[src/rtl/tis_node_core_p.sv]
// TIS-style grid execution node: one instruction per cycle, saturating ACC/BAK, valid/ack neighbour ports.
// Optional build macro TIS_STALL_CNT_EN adds the stall_cnt output (stall cycles, saturating at 16'hFFFF).
module tis_node_core_p #(
  parameter int DW     = 11,
  parameter int SAT    = 999,
  parameter int PDEPTH = 15,
  parameter int PCW    = 4,
  parameter int IW     = DW + 8
) (
  input  logic                 clk,
  input  logic                 rst,
  input  logic [PDEPTH*IW-1:0] prog,
  input  logic [PCW-1:0]       plen,
  input  logic [4*DW-1:0]      rd_data,
  input  logic [3:0]           rd_valid,
  output logic [3:0]           rd_ack,
  output logic [DW-1:0]        wr_data,
  output logic [3:0]           wr_valid,
  input  logic [3:0]           wr_ready,
  output logic [PCW-1:0]       pc,
  output logic [DW-1:0]        acc,
  output logic [DW-1:0]        bak
`ifdef TIS_STALL_CNT_EN
  ,
  output logic [15:0]          stall_cnt
`endif
);

  typedef enum logic [1:0] {RUN = 2'd0, READ = 2'd1, WRITE = 2'd2} state_t;

  localparam logic [3:0] OP_MOV = 4'd1, OP_SWP = 4'd2, OP_SAV = 4'd3, OP_ADD = 4'd4;
  localparam logic [3:0] OP_SUB = 4'd5, OP_NEG = 4'd6, OP_JMP = 4'd7, OP_JEZ = 4'd8;
  localparam logic [3:0] OP_JNZ = 4'd9, OP_JGZ = 4'd10, OP_JLZ = 4'd11, OP_JRO = 4'd12;
  localparam logic [2:0] C_ACC = 3'd1, C_ANY = 3'd2, C_LAST = 3'd3;
  localparam logic signed [DW:0] SAT_P  = (DW+1)'(SAT);
  localparam logic signed [DW:0] NSAT_P = -SAT_P;

  function automatic logic [DW-1:0] clampSat(input logic signed [DW:0] x);
    logic [DW-1:0] r;
    if (x > SAT_P) r = SAT_P[DW-1:0];
    else if (x < NSAT_P) r = NSAT_P[DW-1:0];
    else r = x[DW-1:0];
    return r;
  endfunction

  function automatic logic [1:0] lowIdx(input logic [3:0] m);
    logic [1:0] r;
    if (m[0]) r = 2'd0;
    else if (m[1]) r = 2'd1;
    else if (m[2]) r = 2'd2;
    else r = 2'd3;
    return r;
  endfunction

  state_t         state_r, stateNext_s;
  logic [PCW-1:0] pc_r, pcNext_s, seqPc_s, jmpTgt_s, jroTgt_s;
  logic [DW-1:0]  acc_r, accNext_s, bak_r, bakNext_s, wrData_r, wrDataNext_s, srcVal_s;
  logic [3:0]     wrValid_r, wrValidNext_s, rdAck_s, readMask_s, avail_s, wrWin_s;
  logic [2:0]     last_r, lastNext_s, dst_s, srcCode_s, dstCode_s;
  logic [IW-1:0]  instr_s;
  logic [3:0]     op_s;
  logic [DW-1:0]  src_s;
  logic [DW:0]    srcExt_s, sum_s, diff_s;
  logic [PCW+DW-1:0] jroSum_s;
  logic [1:0]     winDir_s;
  logic           imm_s, usesSrc_s, portSrc_s, active_s, jmpTake_s;

  // LAST is stored as the resolved port operand code (4..7) or NIL, so it substitutes directly.
  assign instr_s    = prog[pc_r*IW +: IW];
  assign op_s       = instr_s[IW-1 -: 4];
  assign dst_s      = instr_s[IW-5 -: 3];
  assign imm_s      = instr_s[IW-8];
  assign src_s      = instr_s[DW-1:0];
  assign srcCode_s  = (src_s[2:0] == C_LAST) ? last_r : src_s[2:0];
  assign dstCode_s  = (dst_s == C_LAST) ? last_r : dst_s;
  assign usesSrc_s  = (op_s == OP_MOV) || (op_s == OP_ADD) || (op_s == OP_SUB) || (op_s == OP_JRO);
  assign portSrc_s  = usesSrc_s && !imm_s && (srcCode_s[2] || (srcCode_s == C_ANY));
  assign readMask_s = (srcCode_s == C_ANY) ? 4'b1111 : (4'b0001 << srcCode_s[1:0]);
  assign avail_s    = rd_valid & readMask_s;
  assign winDir_s   = lowIdx(avail_s);
  assign active_s   = !rst && (state_r != WRITE) && (plen != {PCW{1'b0}}) && (pc_r < plen);
  assign wrWin_s    = wrValid_r & wr_ready;

  // Source operand selection.
  always_comb begin
    if (imm_s) srcVal_s = src_s;
    else if (srcCode_s == C_ACC) srcVal_s = acc_r;
    else if (portSrc_s) srcVal_s = rd_data[winDir_s*DW +: DW];
    else srcVal_s = {DW{1'b0}};
  end

  assign srcExt_s = {srcVal_s[DW-1], srcVal_s};
  assign sum_s    = {acc_r[DW-1], acc_r} + srcExt_s;
  assign diff_s   = {acc_r[DW-1], acc_r} - srcExt_s;
  assign seqPc_s  = (({1'b0, pc_r} + {{PCW{1'b0}}, 1'b1}) >= {1'b0, plen}) ?
                    {PCW{1'b0}} : pc_r + {{(PCW-1){1'b0}}, 1'b1};
  assign jmpTgt_s = (src_s[PCW-1:0] >= plen) ? {PCW{1'b0}} : src_s[PCW-1:0];
  assign jroSum_s = {{DW{1'b0}}, pc_r} + {{PCW{srcVal_s[DW-1]}}, srcVal_s};

  // JRO target clamped into the valid program window.
  always_comb begin
    if (jroSum_s[PCW+DW-1]) jroTgt_s = {PCW{1'b0}};
    else if (jroSum_s >= {{DW{1'b0}}, plen}) jroTgt_s = plen - {{(PCW-1){1'b0}}, 1'b1};
    else jroTgt_s = jroSum_s[PCW-1:0];
  end

  // Conditional jump decision on the current accumulator.
  always_comb begin
    case (op_s)
      OP_JMP:  jmpTake_s = 1'b1;
      OP_JEZ:  jmpTake_s = (acc_r == {DW{1'b0}});
      OP_JNZ:  jmpTake_s = (acc_r != {DW{1'b0}});
      OP_JGZ:  jmpTake_s = !acc_r[DW-1] && (acc_r != {DW{1'b0}});
      OP_JLZ:  jmpTake_s = acc_r[DW-1];
      default: jmpTake_s = 1'b0;
    endcase
  end

  // Next-state, execute and handshake logic.
  always_comb begin
    stateNext_s   = state_r;
    pcNext_s      = pc_r;
    accNext_s     = acc_r;
    bakNext_s     = bak_r;
    lastNext_s    = last_r;
    wrDataNext_s  = wrData_r;
    wrValidNext_s = wrValid_r;
    rdAck_s       = 4'b0000;
    case (state_r)
      WRITE: begin
        if (wrWin_s != 4'b0000) begin
          stateNext_s   = RUN;
          wrValidNext_s = 4'b0000;
          pcNext_s      = seqPc_s;
          if (wrValid_r == 4'b1111) lastNext_s = {1'b1, lowIdx(wrWin_s)};
          else lastNext_s = last_r;
        end else begin
          stateNext_s = WRITE;
        end
      end
      RUN, READ: begin
        if (!active_s) begin
          stateNext_s = RUN;
          pcNext_s    = {PCW{1'b0}};
        end else if (portSrc_s && (avail_s == 4'b0000)) begin
          stateNext_s = READ;
        end else begin
          stateNext_s = RUN;
          pcNext_s    = seqPc_s;
          if (portSrc_s) begin
            rdAck_s = 4'b0001 << winDir_s;
            if (srcCode_s == C_ANY) lastNext_s = {1'b1, winDir_s};
            else lastNext_s = last_r;
          end else begin
            rdAck_s = 4'b0000;
          end
          case (op_s)
            OP_MOV: begin
              if (dstCode_s == C_ACC) begin
                accNext_s = clampSat(srcExt_s);
              end else if (dstCode_s[2] || (dstCode_s == C_ANY)) begin
                stateNext_s   = WRITE;
                pcNext_s      = pc_r;
                wrDataNext_s  = srcVal_s;
                wrValidNext_s = (dstCode_s == C_ANY) ? 4'b1111 : (4'b0001 << dstCode_s[1:0]);
              end else begin
                accNext_s = acc_r;
              end
            end
            OP_SWP: begin
              accNext_s = bak_r;
              bakNext_s = acc_r;
            end
            OP_SAV: bakNext_s = acc_r;
            OP_ADD: accNext_s = clampSat(sum_s);
            OP_SUB: accNext_s = clampSat(diff_s);
            OP_NEG: accNext_s = {DW{1'b0}} - acc_r;
            OP_JMP, OP_JEZ, OP_JNZ, OP_JGZ, OP_JLZ: begin
              if (jmpTake_s) pcNext_s = jmpTgt_s;
              else pcNext_s = seqPc_s;
            end
            OP_JRO:  pcNext_s = jroTgt_s;
            default: pcNext_s = seqPc_s;
          endcase
        end
      end
      default: stateNext_s = RUN;
    endcase
  end

  // Architectural state registers.
  always_ff @(posedge clk) begin
    if (rst) begin
      state_r   <= RUN;
      pc_r      <= {PCW{1'b0}};
      acc_r     <= {DW{1'b0}};
      bak_r     <= {DW{1'b0}};
      last_r    <= 3'd0;
      wrData_r  <= {DW{1'b0}};
      wrValid_r <= 4'b0000;
    end else begin
      state_r   <= stateNext_s;
      pc_r      <= pcNext_s;
      acc_r     <= accNext_s;
      bak_r     <= bakNext_s;
      last_r    <= lastNext_s;
      wrData_r  <= wrDataNext_s;
      wrValid_r <= wrValidNext_s;
    end
  end

  assign rd_ack   = rdAck_s;
  assign wr_data  = wrData_r;
  assign wr_valid = wrValid_r;
  assign pc       = pc_r;
  assign acc      = acc_r;
  assign bak      = bak_r;

`ifdef TIS_STALL_CNT_EN
  logic [15:0] stallCnt_r;
  logic        stallCycle_s;

  assign stallCycle_s = (state_r != RUN) || (active_s && portSrc_s && (avail_s == 4'b0000));

  // Saturating count of cycles spent waiting on a neighbour.
  always_ff @(posedge clk) begin
    if (rst) stallCnt_r <= 16'h0000;
    else if (stallCycle_s && (stallCnt_r != 16'hFFFF)) stallCnt_r <= stallCnt_r + 16'h0001;
    else stallCnt_r <= stallCnt_r;
  end

  assign stall_cnt = stallCnt_r;
`endif

endmodule
[config.mk]
export PLATFORM = asap7
export DESIGN_NAME = tis_node_core_p
export DESIGN_NICKNAME = d
export VERILOG_FILES = /design/src/rtl/tis_node_core_p.sv
export SDC_FILE = /design/constraint.sdc
export NUM_CORES = 1
export LEC_CHECK = 0
export ABC_AREA = 1
export BUFFER_PORTS_ARGS = -buffer_cell BUFx4_ASAP7_75t_R
export CAP_MARGIN = 25
export CORE_MARGIN = 2
export CORE_UTILIZATION = 35
export CORNER = TC
export DETAILED_ROUTE_END_ITERATION = 12
export GPL_TIMING_DRIVEN = 0
export PLACE_DENSITY_LB_ADDON = 0.15
export SETUP_SLACK_MARGIN = 40.0
export SLEW_MARGIN = 30
export SYNTH_ARGS = -nofsm -noshare
export SYNTH_HDL_FRONTEND = slang
export SYNTH_SLANG_ARGS = --single-unit
[constraint.sdc]
# times in ps, capacitances in fF
create_clock -name clk -period 2430 [get_ports clk]
set_input_delay 486 -clock clk [delete_from_list [all_inputs] [get_ports clk]]
set_output_delay 486 -clock clk [all_outputs]
set_load 3 [all_outputs]
**After elaboration in Yosys (flattened, before gate mapping)**

Index checks and enable logic that the tools add are counted.

- Bits of input ports: 343
- Memory bits (writable): 0
- Latch bits: 0
- Bits in registers: 46
- Memories kept: 0
- ROM bits: 0

- Multiply operators: 2
- Eq/ne operators: 34
- Magnitude comparators: 10
- Muxes and demuxes: 59
- Bitwise operators: 4
- Add/subtract/negate cells: 7
- Reduce and logical (&&, ||, !) cells: 32
- Shifts and indexed selects: 5
- Div/mod/pow operators: 0

Operators with widths:

| cell | count |
|---|---|
| variable part select 285 x 10 -> 19 bit | 1 |
| 2-to-1 mux 11 bit | 10 |
| 2-to-1 mux 4 bit | 22 |
| one-hot mux 11 bit (5 select lines) | 1 |
| variable part select 44 x 7 -> 11 bit | 1 |
| == test 4 bit, second input constant | 6 |
| > comparator 12 x 11 -> 1 bit, second input constant | 2 |
| less-than comparator 12 x 11 -> 1 bit, second input constant | 2 |
| 2-to-1 mux 3 bit | 8 |
| 2-to-1 mux 2 bit | 10 |
| inequality test 2 bit, second input constant | 10 |
| == test 4 x 3 -> 1 bit, second input constant | 4 |
| one-hot mux 4 bit (2 select lines) | 2 |
| greater-or-equal comparator 15 x 4 -> 1 bit | 1 |
| AND reduction 7 bit | 2 |
| adder 11 x 11 -> 12 bit | 1 |
| adder 5 x 11 -> 12 bit | 1 |
| == test 3 x 2 -> 1 bit, second input constant | 4 |
| one-hot mux 4 bit (3 select lines) | 1 |
| << shifter 1 x 2 -> 4 bit, first input constant | 3 |
| subtractor 11 x 11 -> 12 bit | 1 |
| > comparator 11 bit, second input constant | 1 |
| zero test 11 bit | 1 |
| less-than comparator 11 bit, second input constant | 1 |
| other kinds (37) | 57 |

**Logic depth before layout (Yosys ltp)**

Gate-level depths: netlist of the first run.

- Depth in word-level cells: 23
- Mapped depth: 36
- Gate-level depth less buffers: 34

**Least setup slack after synthesis of the first run**

OpenSTA, ideal clock, no wires.

- Kind: in2out
- Start: input prog[78]
- End: output rd_ack[3]
- Data required time: 1944.0 ps
- Data arrival time: 816.8 ps
- Cell stages on the path: 15
- Path buffers: 0
- Path slack: 1127.2 ps
- Path through: NOR2x1 NOR2x1 INVx1 AOI21x1 OAI21x1 NAND2x2 INVx2 AOI21x1 NOR2x1 NAND2x1 AND2x2 AND3x1 AND2x2 INVx1 AND3x1

- Cells in the longest elaborated chain, start to end: 14
- Elaborated cells on any way between the ends: 28

RTL lines:

| item | line | RTL |
|---|---|---|
| start: declaration | 12 | `input logic [PDEPTH*IW-1:0] prog,` |
| variable part select 285 x 10 -> 19 bit (*) | 69 | `assign instr_s = prog[pc_r*IW +: IW];` |
| == test 3 x 2 -> 1 bit | 74 | `assign srcCode_s = (src_s[2:0] == C_LAST) ? last_r : src_s[2:0];` |
| 2-to-1 mux 3 bit | 74 |  |
| == test 3 x 2 -> 1 bit / << shifter 1 x 2 -> 4 bit (equally long branches) | 77, 78 |  |
| 2-to-1 mux 4 bit | 78 | `assign readMask_s = (srcCode_s == C_ANY) ? 4'b1111 : (4'b0001 << srcCode_s[1:0]);` |
| AND 4 bit | 79 | `assign avail_s = rd_valid & readMask_s;` |
| 2-to-1 mux 1 bit | 50 | `else if (m[2]) r = 2'd2;` |
| 2-to-1 mux 2 bit | 49 | `else if (m[1]) r = 2'd1;` |
| 2-to-1 mux 2 bit | 48 | `if (m[0]) r = 2'd0;` |
| << shifter 1 x 2 -> 4 bit | 151 | `rdAck_s = 4'b0001 << winDir_s;` |
| 2-to-1 mux 4 bit | 150 | `if (portSrc_s) begin` |
| 2-to-1 mux 4 bit (*) | 145 | `end else if (portSrc_s && (avail_s == 4'b0000)) begin` |
| 2-to-1 mux 4 bit (*) | 142 | `if (!active_s) begin` |
| 2-to-1 mux 4 bit (*) | 129 | `case (state_r)` |
| end: declaration | 16 | `output logic [3:0] rd_ack,` |

Every way passes the cells marked *; elsewhere a longest branch is shown, timed or not.

**Final worst setup path of the first run**

Same ends and word-level chain as after synthesis.

==> flow_metrics.py, run 1 <==
metrics = {
    "sta": {
        "finalSetupViolations": 0,
        "hold_viol_final": 0,
        "period_needed_ps": 1393,
        "timing.fmax_mhz": 718,
        "skew_ps": 4.23,
        "whs_ps": 52.7,
        "slew_viol_final": 0,
        "fin_setup_tns_ps": 0,
        "max_slew_margin": 0.659,
        "layout_worst_path_cycle_share": 0.573,
        "setup_slack_ps": 1037,
        "rsz0062_at_grt": "no",
        "tightest_slew_ps": 109,
    },
    "place": {
        "post-place-ws_ps": 1035,
        "place_congestion": 0.613,
        "port_buffers": 384,
        "post-dp-hpwl_mm": 5.06,
    },
    "die": {
        "die_w_um": 24.3,
        "die-area_um2": 590,
        "rows": 74,
        "core-area_um2": 404,
        "initial_core_util": 0.357,
        "io_pins": 388,
        "die_h_um": 24.3,
    },
    "worst_setup_path": {
        "critical_path_class": "in2out",
        "cp-end-kind": "output port",
        "arrival_ps": 907,
        "path_max_fanout": 9,
        "critical_path.max_stage_delay_ps": 49,
        "crit_chain": "BUFx4 -> NOR2x1 -> NOR2x1 -> INVx1 -> AOI21x1 -> OAI21x1 -> NAND2x2 -> INVx2 -> AOI21x1 -> NOR2x1 -> NAND2x1 -> AND2x2 -> AND3x1 -> AND2x2 -> INVx1 -> AND3x1 -> BUFx4",
        "cpMostUsedCell": "NOR2x1",
        "cp_slowest_cell": "NAND2x1",
        "worstPathRequired_ps": 1944,
        "cp-start-kind": "primary input",
    },
    "synthesis": {
        "ys.flop_type": "DFFHQNx1",
        "yosys_register_bits": 46,
        "yosys_warnings": 1,
        "async_flop_share": 0,
        "syn-num-nets": 1731,
        "synthCells": 1381,
        "synth.most_common_cell": "INVx1",
        "synthTopCellsByCount": "INVx1 (164), OA21x2 (149), OAI21x1 (144), AOI21x1 (138), NAND2x1 (137)",
        "avgSynthCellArea_um2": 0.104,
        "yosysTopAreaCell": "OAI21x1",
        "netlist_area_um2": 144,
        "synthTopCellsByArea": "OAI21x1 (12%), AOI21x1 (11%), OA21x2 (11%)",
        "ys_seq_area_frac": 0.0930,
        "synth.distinct_cells": 42,
        "synth_top_area_share": 0.116,
    },
    "clock_tree": {
        "cts_sinks": 46,
        "cts_inserted_buffers": 5,
        "root_buffer": "BUFx4",
        "cts.repair.resized": 0,
        "cts.hold.buffers_added": 0,
        "clkTransAtPathRegs_ps": 32,
        "cts_tree": "done",
        "clockBufferDepth": 2,
        "postCtsSetupRepairBufs": 0,
        "clock_latency_ps": 62,
        "htreeDepth": 2,
    },
    "detailed_routing": {
        "drt_iter0_markers": 247,
        "drt_first_pass_iters": 4,
        "vias": 14200,
        "antenna_left": 0,
        "drc": 0,
        "routed_via_density": 7.40,
        "routed_wl_mm": 5.74,
        "wl_per_cell_um": 2.99,
    },
    "finish": {
        "diodes": 0,
        "area.growth.synth_to_final_pct": 30.9,
        "fin_nets": 2122,
        "utilization": 0.468,
        "final_layout_size_suffix_gt1_frac": 0.446,
    },
    "global_routing": {
        "grt_max_degree": 18,
        "grt_usage": 0.113,
        "grt_pass1_vias": 13400,
        "overflow": 0,
        "grt_pass1_wl_mm": 8.23,
    },
    "status": {
        "status": "completed",
    },
    "worst_hold_path": {
        "hold_class": "reg2reg",
    },
    "job": {
        "cap_violations": 0,
    },
}
[metal layers]
metal	global-route usage	vias to the layer above	wire, um
M7	0	-	0
M6	0	0	3
M5	0.0643	4	562
M4	0.0630	267	755
M3	0.208	966	2480
M2	0.225	7495	1940
M1	-	5483	-
[sequential cells by signal (all words and copies together), names as in the netlist]
register and count:
acc 11, bak 11, wr_data 11, pc 4, wr_valid 4, last_r 3
state_r 2
[path summary, 6_finish.rpt]
check                            startpoint     endpoint  slack, ps  cells after the start
worst max-delay path               prog[78]    rd_ack[3]       1037                     17
worst min-delay path            wr_valid[3]  wr_valid[3]         53                      1
worst max register to register        pc[2]       acc[8]       1425                     30
worst min register to register  wr_valid[3]  wr_valid[3]         53                      1
[area by class of cell]
cell class,count,area [um^2]
Buffer,85,7.32
Clock buffer,5,0.510
Clock inverter,3,0.569
Fill cell,2266,215
Inverter,175,7.90
Multi-Input combinational cell,1075,116
Sequential cell,46,13.4
Tap cell,148,4.32
Timing Repair Buffer,384,39.2
[cell families after synthesis]
kind of cell	after synthesis	share of synthesized area
simple gates	399	0.261
flops	46	0.0930
buf+inv	260	0.106
xor+xnor	41	0.0457
compound gates	620	0.478
fa+ha+maj	15	0.0172
[layout by cell type, fill, tap and decap left out, types with 28 or more instances in the layout]
cell type / netlist / final
BUFx4: 1 / 390
INVx1: 164 / 164
OA21x2: 149 / 149
OAI21x1: 144 / 144
AOI21x1: 138 / 138
NAND2x1: 137 / 137
NOR2x1: 116 / 116
AO21x1: 103 / 103
BUFx2: 63 / 63
AND2x2: 50 / 50
DFFHQNx1: 46 / 46
XOR2x2: 34 / 34
AO221x1: 28 / 28
[critical path: cells and delay by family]
kind                   cells  cell delay, ps
AOI/OAI and AO/OA          3              61
and+or+nand+nor            9             261
buffers and inverters      5              93
[stage by stage]
stage | area (um^2) | instances
after floorplan | 144 | 1381
after global placement | 188 | 1913
after detailed placement | 188 | 1913
after CTS | 189 | 1921
after global routing | 189 | 1921
final | 189 | 1921
Power of run 1 is not shown: default switching activity piles up to over one toggle a cycle in this logic, so the estimate is an artifact.
==> run 2, diff against run 1 <==
--- a/config.mk
+++ b/config.mk
@@ -5,7 +5,7 @@
 export SDC_FILE = /design/constraint.sdc
 export NUM_CORES = 1
 export LEC_CHECK = 0
-export ABC_AREA = 1
+export ABC_AREA = 0
 export BUFFER_PORTS_ARGS = -buffer_cell BUFx4_ASAP7_75t_R
 export CAP_MARGIN = 25
 export CORE_MARGIN = 2
==> constraint.sdc (replaced) <==
# times in ps, capacitances in fF
create_clock -name clk -period 1460 [get_ports clk]
set_input_delay 292 -clock clk [delete_from_list [all_inputs] [get_ports clk]]
set_output_delay 292 -clock clk [all_outputs]
set_load 3 [all_outputs]
==> run 2 against run 1 <==
Die area up 2.0%. Final cell count up 0.47%. Count of clock-buffer cells in the layout up 1. Worst hold slack better by 16 ps. Worst setup slack worse by 750 ps. Via count up 8.8%. Sequential cell count unchanged. Critical path depth up 11.
==> flow_metrics.py, run 2 <==
metrics = {
    "job": {
        "cap_violations": 0,
    },
    "detailed_routing": {
        "routed-wl-m3_mm": 2.70,
        "drt_first_pass_iters": 4,
        "drt_iter0_markers": 418,
        "vias": 15500,
        "wl_m4_mm": 1.00,
        "routed_wl_mm": 6.21,
        "routed_via_density": 8.01,
        "antenna_left": 0,
        "wl_per_cell_um": 3.22,
        "wl_m2_mm": 2.16,
        "drc": 0,
    },
    "sta": {
        "fin_setup_tns_ps": 0,
        "max_slew_margin": 0.577,
        "finalSetupViolations": 0,
        "hold_viol_final": 0,
        "layout_worst_path_cycle_share": 0.804,
        "slew_viol_final": 0,
        "timing.fmax_mhz": 852,
        "rsz0062_at_grt": "no",
        "skew_ps": 4.92,
        "period_needed_ps": 1174,
        "tightest_slew_ps": 135,
    },
    "clock_tree": {
        "root_buffer": "BUFx4",
        "cts_tree": "done",
        "cts_inserted_buffers": 5,
        "cts.hold.buffers_added": 0,
        "clock_latency_ps": 62,
        "clockBufferDepth": 2,
        "htreeDepth": 2,
        "cts.repair.resized": 0,
        "postCtsSetupRepairBufs": 0,
        "cts_sinks": 46,
        "clkTransAtPathRegs_ps": 31,
    },
    "synthesis": {
        "netlist_area_um2": 148,
        "ys.flop_type": "DFFHQNx1",
        "ys_seq_area_frac": 0.0908,
        "synthCells": 1388,
        "avgSynthCellArea_um2": 0.106,
        "yosysTopAreaCell": "OA211x2",
        "yosys_register_bits": 46,
        "synthTopCellsByCount": "INVx1 (149), NAND2x1 (131), AO21x1 (130), OA211x2 (126), AND2x2 (113)",
        "synth.distinct_cells": 50,
        "synthTopCellsByArea": "OA211x2 (10%), DFFHQNx1 (9.1%), NAND2x1 (7.8%)",
        "yosys_warnings": 1,
        "synth_top_area_share": 0.0995,
        "async_flop_share": 0,
        "syn-num-nets": 1738,
        "synth.most_common_cell": "INVx1",
    },
    "worst_setup_path": {
        "cp_top_family": "compound AO/OA/AOI/OAI gates",
        "cpMostUsedCell": "MAJx2",
        "worstPathRequired_ps": 1518,
        "path_max_fanout": 10,
        "cp_slowest_cell": "FAx1",
        "arrival_ps": 1232,
        "cp-start-kind": "primary input",
        "critical_path.max_stage_delay_ps": 65,
        "cp-end-kind": "register",
        "critPathBufInv": 6,
        "critical_path_class": "in2reg",
    },
    "global_routing": {
        "overflow": 0,
        "m2_usage": 0.248,
        "use_m3": 0.218,
        "grt_max_degree": 17,
        "grt_usage": 0.118,
        "top_usage_layer": "M2",
        "grt_use_m4": 0.0744,
        "grt_pass1_wl_mm": 8.84,
        "grt_pass1_vias": 14100,
    },
    "die": {
        "die_h_um": 24.5,
        "die_w_um": 24.5,
        "core-area_um2": 414,
        "rows": 75,
        "initial_core_util": 0.356,
        "die-area_um2": 602,
        "io_pins": 388,
    },
    "finish": {
        "fin_nets": 2129,
        "layout_common_cells": "BUFx4 (389), INVx1 (149), NAND2x1 (131), AO21x1 (130), OA211x2 (126)",
        "mostFrequentLayoutCell": "BUFx4",
        "area.growth.synth_to_final_pct": 30.3,
        "n_fill_cell": 2376,
        "fin_cells": 1930,
        "diodes": 0,
        "seq_area_um2": 13.4,
        "final_layout_size_suffix_gt1_frac": 0.530,
        "multi_input_area_um2": 119,
    },
    "place": {
        "dp_cells": 1922,
        "port_buffers": 384,
        "place_congestion": 0.627,
        "post-dp-hpwl_mm": 5.42,
    },
    "worst_hold_path": {
        "hold_class": "reg2reg",
    },
    "status": {
        "status": "completed",
    },
}
[run 2: changes by cell type after synthesis, sizes merged, moves of 42 or more]
cell	before	now
AOI21	138	26
AND2	51	114
OAI21	144	43
OA21	149	66
NOR2	126	22
OA211	25	126
OR3	23	65
[run 2: routing by layer]
metal / part of all wire / up-vias
M5: 0.055 / 10
M4: 0.16 / 233
M2: 0.35 / 8249
M3: 0.44 / 1154
M7: 0 / -
M6: 0.00064 / 0
M1: - / 5820
[run 2: cells by family (layout without fill, tap and decap cells)]
kind of cell,after synthesis,count (layout),synth area share
AOI/OAI and AO/OA,550,550,0.453
and+or+nand+nor,477,477,0.296
buffers and inverters,261,653,0.103
DFF,46,46,0.0908
xor gates and xnor gates,30,30,0.0326
adders and majority gates,24,24,0.0248
[run 2: through the flow]
| stage | hold slack [ps] | utilization | instance area [um^2] | worst slack, ps |
|---|---|---|---|---|
| 6_report | 68.2 | 0.464 | 192 | 286 |
| 5_1_grt | 70.5 | 0.464 | 192 | 264 |
| 4_1_cts | 68.6 | 0.464 | 192 | 297 |
| 3_5_place_dp | 68.0 | 0.461 | 191 | 230 |
| 3_3_place_gp | 68.6 | 0.461 | 191 | 232 |
| 2_1_floorplan | 64.0 | - | 148 | 351 |
[run 2: worst reg2reg max path: cells and delay by family (launching register included)]
family / cells / stage delay [ps]
AO/OA/AOI/OAI: 9 / 350
adder cells (fa/ha/maj): 6 / 235
buffers and inverters: 8 / 182
flip-flops: 1 / 69
AND/OR/NAND/NOR: 6 / 216
[run 2: final timing paths]
| path | startpoint | end | slack, ps | cells after the start |
|---|---|---|---|---|
| worst max-delay path | prog[39] | acc[8] | 286 | 28 |
| worst min-delay path | last_r[1] | last_r[1] | 68 | 1 |
| worst max register to register | pc[1] | acc[8] | 405 | 29 |
| worst min register to register | last_r[1] | last_r[1] | 68 | 1 |
[run 2: layout make-up]
class / instances / area share
Tap cell: 150 / 0.0227
Clock buffer: 6 / 0.00493
Inverter: 152 / 0.0348
Sequential cell: 46 / 0.0697
Buffer: 109 / 0.0446
Clock inverter: 2 / 0.00114
Multi-Input combinational cell: 1081 / 0.618
Timing Repair Buffer: 384 / 0.204
Power of run 2 is left out for the same reason.
